===== src/rtl/uart_rx_fifo_if.sv =====
// Receive-FIFO bus bundle: receiver frame inputs, consumer show-ahead read port, status.
// Ports: rx_data/rx_done/parity_odd (receiver), rd_data/rd_perr/rd_valid/rd_ready (consumer),
//        overrun/ovr_clr (sticky drop flag), level (occupancy). slave = FIFO side, master = user side.
interface uart_rx_fifo_if #(
    parameter int DEPTH  = 4,
    parameter int DATA_W = 8
);
    localparam int LW = $clog2(DEPTH) + 1;

    logic [DATA_W:0]   rx_data;
    logic              rx_done;
    logic              parity_odd;
    logic [DATA_W-1:0] rd_data;
    logic              rd_perr;
    logic              rd_valid;
    logic              rd_ready;
    logic              overrun;
    logic              ovr_clr;
    logic [LW-1:0]     level;

    modport slave (
        input  rx_data, rx_done, parity_odd, rd_ready, ovr_clr,
        output rd_data, rd_perr, rd_valid, overrun, level
    );

    modport master (
        output rx_data, rx_done, parity_odd, rd_ready, ovr_clr,
        input  rd_data, rd_perr, rd_valid, overrun, level
    );
endinterface


===== src/rtl/uart_rx_fifo.sv =====
// Purpose: buffers UART receiver frames (data + parity-error flag) in a small show-ahead FIFO.
// Latency: a frame pushed on the rx_done rising edge is visible on rd_* the following cycle.
// Backpressure: rd_valid/rd_ready pop; a push into a full FIFO with no pop drops the frame and sets overrun.
//
// Ports: clk, reset (sync, active-high); bus (uart_rx_fifo_if.slave) carrying
//   rx_data[DATA_W:0] (data + received parity bit), rx_done (frame-complete level), parity_odd,
//   rd_data/rd_perr/rd_valid/rd_ready (head entry), overrun/ovr_clr, level.
// Build option: define UART_RX_PARITY_CHECK_EN to compute the parity-error flag; otherwise it is 0.
module uart_rx_fifo #(
    parameter int DEPTH  = 4,
    parameter int DATA_W = 8
) (
    input  logic                 clk,
    input  logic                 reset,
    uart_rx_fifo_if.slave        bus
);
    localparam int AW = $clog2(DEPTH);
    localparam int LW = AW + 1;
    localparam logic [LW-1:0] DEPTH_L = LW'(DEPTH);

    // Storage word: {perr, data}
    logic [DATA_W:0]   mem_q [DEPTH];

    logic [AW-1:0]     wr_ptr_q, wr_ptr_d;
    logic [AW-1:0]     rd_ptr_q, rd_ptr_d;
    logic [LW-1:0]     level_q,  level_d;
    logic              overrun_q, overrun_d;
    logic              rx_done_q;

    logic              push;
    logic              pop;
    logic              full;
    logic              empty;
    logic              wr_en;
    logic              drop;
    logic              perr;

    // A held-high rx_done yields a single push: only the 0->1 transition counts.
    assign push  = bus.rx_done & ~rx_done_q;
    assign empty = (level_q == '0);
    assign full  = (level_q == DEPTH_L);
    assign pop   = ~empty & bus.rd_ready;

    // When full, a same-edge pop frees the slot the new frame needs.
    assign wr_en = push & (~full | pop);
    assign drop  = push & full & ~pop;

`ifdef UART_RX_PARITY_CHECK_EN
    // Total ones across data and parity bit must match the parity sense.
    assign perr = ((^bus.rx_data) != bus.parity_odd);
`else
    logic par_unused;
    assign par_unused = bus.rx_data[DATA_W] ^ bus.parity_odd;
    assign perr = 1'b0;
`endif

    always_comb begin
        wr_ptr_d  = wr_ptr_q;
        rd_ptr_d  = rd_ptr_q;
        level_d   = level_q;
        overrun_d = overrun_q;

        // DEPTH is a power of two, so natural pointer overflow gives the modulo wrap.
        if (wr_en) begin
            wr_ptr_d = wr_ptr_q + AW'(1);
        end
        if (pop) begin
            rd_ptr_d = rd_ptr_q + AW'(1);
        end

        unique case ({wr_en, pop})
            2'b10:   level_d = level_q + LW'(1);
            2'b01:   level_d = level_q - LW'(1);
            default: level_d = level_q;
        endcase

        // Clear first so a coincident drop leaves the flag set.
        if (bus.ovr_clr) begin
            overrun_d = 1'b0;
        end
        if (drop) begin
            overrun_d = 1'b1;
        end
    end

    always_ff @(posedge clk) begin
        if (reset) begin
            wr_ptr_q  <= '0;
            rd_ptr_q  <= '0;
            level_q   <= '0;
            overrun_q <= 1'b0;
            rx_done_q <= 1'b0;
        end else begin
            wr_ptr_q  <= wr_ptr_d;
            rd_ptr_q  <= rd_ptr_d;
            level_q   <= level_d;
            overrun_q <= overrun_d;
            rx_done_q <= bus.rx_done;
        end
    end

    // Storage is not reset; occupancy alone decides what is valid.
    always_ff @(posedge clk) begin
        if (!reset && wr_en) begin
            mem_q[wr_ptr_q] <= {perr, bus.rx_data[DATA_W-1:0]};
        end
    end

    assign bus.rd_valid = ~empty;
    assign bus.rd_data  = empty ? '0   : mem_q[rd_ptr_q][DATA_W-1:0];
    assign bus.rd_perr  = empty ? 1'b0 : mem_q[rd_ptr_q][DATA_W];
    assign bus.overrun  = overrun_q;
    assign bus.level    = level_q;

endmodule


===== src/flat_wrapper.sv =====
// flat-port wrapper written by rule: the top's interface ports become plain ports
module uart_rx_fifo_flat 
#(
    parameter int DEPTH  = 4,
    parameter int DATA_W = 8
)
  (clk, reset, bus_rx_data, bus_rx_done, bus_parity_odd, bus_rd_ready, bus_ovr_clr, bus_rd_data, bus_rd_perr, bus_rd_valid, bus_overrun, bus_level);
  uart_rx_fifo_if #(.DEPTH(DEPTH), .DATA_W(DATA_W)) bus_i ();
  input  logic clk;
  input  logic reset;
  input wire logic [$bits(bus_i.rx_data)-1:0] bus_rx_data;
  input wire logic [$bits(bus_i.rx_done)-1:0] bus_rx_done;
  input wire logic [$bits(bus_i.parity_odd)-1:0] bus_parity_odd;
  input wire logic [$bits(bus_i.rd_ready)-1:0] bus_rd_ready;
  input wire logic [$bits(bus_i.ovr_clr)-1:0] bus_ovr_clr;
  output wire logic [$bits(bus_i.rd_data)-1:0] bus_rd_data;
  output wire logic [$bits(bus_i.rd_perr)-1:0] bus_rd_perr;
  output wire logic [$bits(bus_i.rd_valid)-1:0] bus_rd_valid;
  output wire logic [$bits(bus_i.overrun)-1:0] bus_overrun;
  output wire logic [$bits(bus_i.level)-1:0] bus_level;
  assign bus_i.rx_data = bus_rx_data;
  assign bus_i.rx_done = bus_rx_done;
  assign bus_i.parity_odd = bus_parity_odd;
  assign bus_i.rd_ready = bus_rd_ready;
  assign bus_i.ovr_clr = bus_ovr_clr;
  assign bus_rd_data = bus_i.rd_data;
  assign bus_rd_perr = bus_i.rd_perr;
  assign bus_rd_valid = bus_i.rd_valid;
  assign bus_overrun = bus_i.overrun;
  assign bus_level = bus_i.level;
  uart_rx_fifo #(.DEPTH(DEPTH), .DATA_W(DATA_W)) u_core (.clk(clk), .reset(reset), .bus(bus_i));
endmodule

===== config.mk =====
export PLATFORM = ihp-sg13g2
export DESIGN_NAME = uart_rx_fifo_flat
export DESIGN_NICKNAME = d
export VERILOG_FILES = /design/src/rtl/uart_rx_fifo_if.sv /design/src/rtl/uart_rx_fifo.sv /design/src/flat_wrapper.sv
export SDC_FILE = /design/constraint.sdc
export NUM_CORES = 1
export LEC_CHECK = 0
export BUFFER_PORTS_ARGS = -buffer_cell sg13g2_buf_4
export CELL_PAD_IN_SITES_DETAIL_PLACEMENT = 1
export CELL_PAD_IN_SITES_GLOBAL_PLACEMENT = 1
export CORE_MARGIN = 20
export CORE_UTILIZATION = 40
export CTS_BUF_LIST = sg13g2_buf_16
export CTS_CLUSTER_SIZE = 7
export DETAILED_ROUTE_END_ITERATION = 10
export PLACE_DENSITY = 0.78
export SLEW_MARGIN = 15
export SYNTH_ARGS = -nofsm -noshare
export SYNTH_HDL_FRONTEND = slang
export SYNTH_SLANG_ARGS = --single-unit
export TNS_END_PERCENT = 50

===== constraint.sdc =====
create_clock -name clk -period 1.6 [get_ports clk]
set_input_delay 0.08 -clock clk [delete_from_list [all_inputs] [get_ports clk]]
set_output_delay 0.08 -clock clk [all_outputs]
set_load 0.005 [all_outputs]

==> results.toml <==
[run_status]
outcome = "finished, final reports clean"

[clocking]
cts_setup_buffers = 0
cts_tree = "done"
cts-root-buf = "buf_16"
clk_latency_ns = 0.16
clockBufferDepth = 2
h-tree-depth = 3
cts.sinks = 43
holdBufCountCts = 0
path_clk_slew_ns = 0.02
cts_made_buffers = 9
post_cts_resized = 0

[synth]
yosys_warnings = 1
synth_seq_cells = 43
ys_seq_area_share_pct = 56.9
ys_top_cells_by_area = "dfrbpq_1, mux2_1, mux4_1"
netlist_instances = 154
synthFlopType = "dfrbpq_1"
synthTopCellsByCount = "dfrbpq_1, mux2_1, and2_1"
netlist_area_um2 = 3700
ys_types = 31
synth_top_cell_by_area = "dfrbpq_1"
syn_avg_cell_area_um2 = 24.0
yosysMostFrequentCell = "dfrbpq_1"
synth_top_cell_area_share_pct = 56.9

[grt]
grt_pass1_vias = 1458
grtUsageTotal_pct = 5.13
overflow = 0
grt_max_degree = 9
antenna_found_initial = 0
grt_pass1_wl_um = 9940

[floorplanning]
die_y_um = 136
tap_cells = 0
start_util_pct = 42.5
top_level_ports = 29
core_area_um2 = 8710
std_cell_rows = 24
die_w_um = 136
dieArea_um2 = 18500

[worst_setup_path]
reg2reg_from = "u_core.rx_done_q"
r2r_cells = 5
path_class = "reg -> reg"
startpoint_type = "flop"
crit_fanout = 8
r2r-end = "u_core.mem_q[0][5]"
rrSetupSlack_ns = 0.36
critPathLaunch = "u_core.rx_done_q"
crit_arrival_ns = 1.28
critPathRequiredTime_ns = 1.64
endpoint = "u_core.mem_q[0][5]"
cp-end-kind = "flop"

[sta]
tightestPinTransition_ns = 0.420
hold_viol_final = 0
maxSlewHeadroom_pct = 83.3
min_period_ns = 1.24
slew_violations = 0
finalSetupViolations = 0
finalSetupTns_ns = 0
rsz0062_at_grt = "false"
worst_clock_skew_ns = 0.00143
drv_fanout = 0
clock.fmax_mhz = 806
fin_crit_sh_pct = 77.6

[place]
hpwl_um = 4450
port_buffers = 25
place.gp.congestion = 0.463

[layout]
areaGrowthSynthToFinish_pct = 29.7
drive_gt1_share_pct = 17.3
n_antenna_cell = 0
fin_nets = 249
postLayoutCoreUtil_pct = 55.1

[drt]
vias = 1270
initialDrtViolationCount = 48
wl_per_cell_um = 27.0
vias_per_cell = 5.36
drt-total-wl_um = 6390
route.detailed.drc = 0
wl_metal3_um = 2530
first_pass_iters = 4
dr_wl_metal4_um = 5
wl_metal2_um = 3860
final_antenna_net_count = 0

[run]
cap_violations = 0

[power]
powerDensity_nw_per_um2 = 698
p_total_w = 0.00335
total_leakage_power_nw = 259
ir_drop_v = 0.00456

[min_path]
min_path_type = "in -> reg"
==> report_power, final <==
part	switching [W]	internal, W	total (W)
clock	0.000342	0.000826	0.00117
combinational	0.000107	0.000230	0.000337
sequential	0.0000916	0.00175	0.00185
==> flip-flops by register name, summed over array words and instances (netlist names), named ones only <==
name and cells:
u_core.bus.level 3, u_core.bus.overrun 1, u_core.mem_q 32, u_core.rd_ptr_q 2, u_core.rx_done_q 1, u_core.wr_ptr_q 2
==> cells by family (layout without fill, tap and decap cells) <==
family          Yosys count  count (layout)  share of synthesized area (%)
xor+xnor                  4               4                           1.57
flops                    43              43                           56.9
buf+inv                  11              52                           2.70
simple gates             45              45                           12.0
mux                      40              40                           23.9
other cells               2              44                          0.392
compound gates            9               9                           2.50
==> area by class of cell <==
type / instances / area [um^2]
fill: 525 / 3910
sequential: 43 / 2110
multi-input combinational: 98 / 1480
timing repair buffer: 36 / 446
clock buffer: 9 / 408
tie: 44 / 319
clock inverter: 5 / 27.2
inverter: 2 / 10.9
==> per-layer routing <==
metal,part of all wire [%],GRT usage (%),vias up
Metal5,0,0,-
Metal4,0.078,0,0
Metal3,40,7.16,4
Metal2,60,14.2,555
Metal1,-,-,711
==> worst min path at each step <==
| stage | start | endpoint | slack (ns) | cells after the start |
|---|---|---|---|---|
| floorplan | bus_rx_done | u_core.rx_done_q | 0.17 | 1 |
| finish | reset | u_core.rx_done_q | 0.06 | 2 |
| global placement | reset | u_core.rx_done_q | 0.22 | 2 |
| global route | reset | u_core.wr_ptr_q[0] | 0.05 | 2 |
| detailed placement | reset | u_core.rx_done_q | 0.22 | 2 |
| CTS | reset | u_core.rx_done_q | 0.05 | 2 |
==> metrics by stage <==
| step | instances | worst slack [ns] | hold WS [ns] | instance area, um^2 |
|---|---|---|---|---|
| 3_3_place_gp | 223 | 0.381 | 0.220 | 4360 |
| 2_1_floorplan | 196 | 0.448 | 0.170 | 4010 |
| 6_report | 237 | 0.359 | 0.0574 | 4800 |
| 3_5_place_dp | 223 | 0.364 | 0.223 | 4360 |
| 4_1_cts | 237 | 0.344 | 0.0491 | 4800 |
| 5_1_grt | 237 | 0.215 | 0.0451 | 4800 |
==> worst max-delay path: stages (launching register included) <==
cell,delay [ns]
dfrbpq_1,0.17
nand2b_2,0.16
a21o_2,0.18
nor4_2,0.09
buf_1,0.28
mux2_1,0.23
==> placed cells by master, fill, tap and decap left out, drive strengths merged <==
master,count
xnor2,2
and2,9
o21ai,1
nor4,4
or2,2
nor2b,4
mux4,8
and3,1
tiehi,43
nand2,3
inv,7
mux2,32
nand3,4
nand3b,1
a221oi,1
tielo,1
nor2,7
or3,1
dfrbpq,43
nor3,3
nand2b,5
buf,45
a21oi,6
xor2,2
a21o,1
nand4,1
Note: power is estimated with default switching activity, not from simulation.
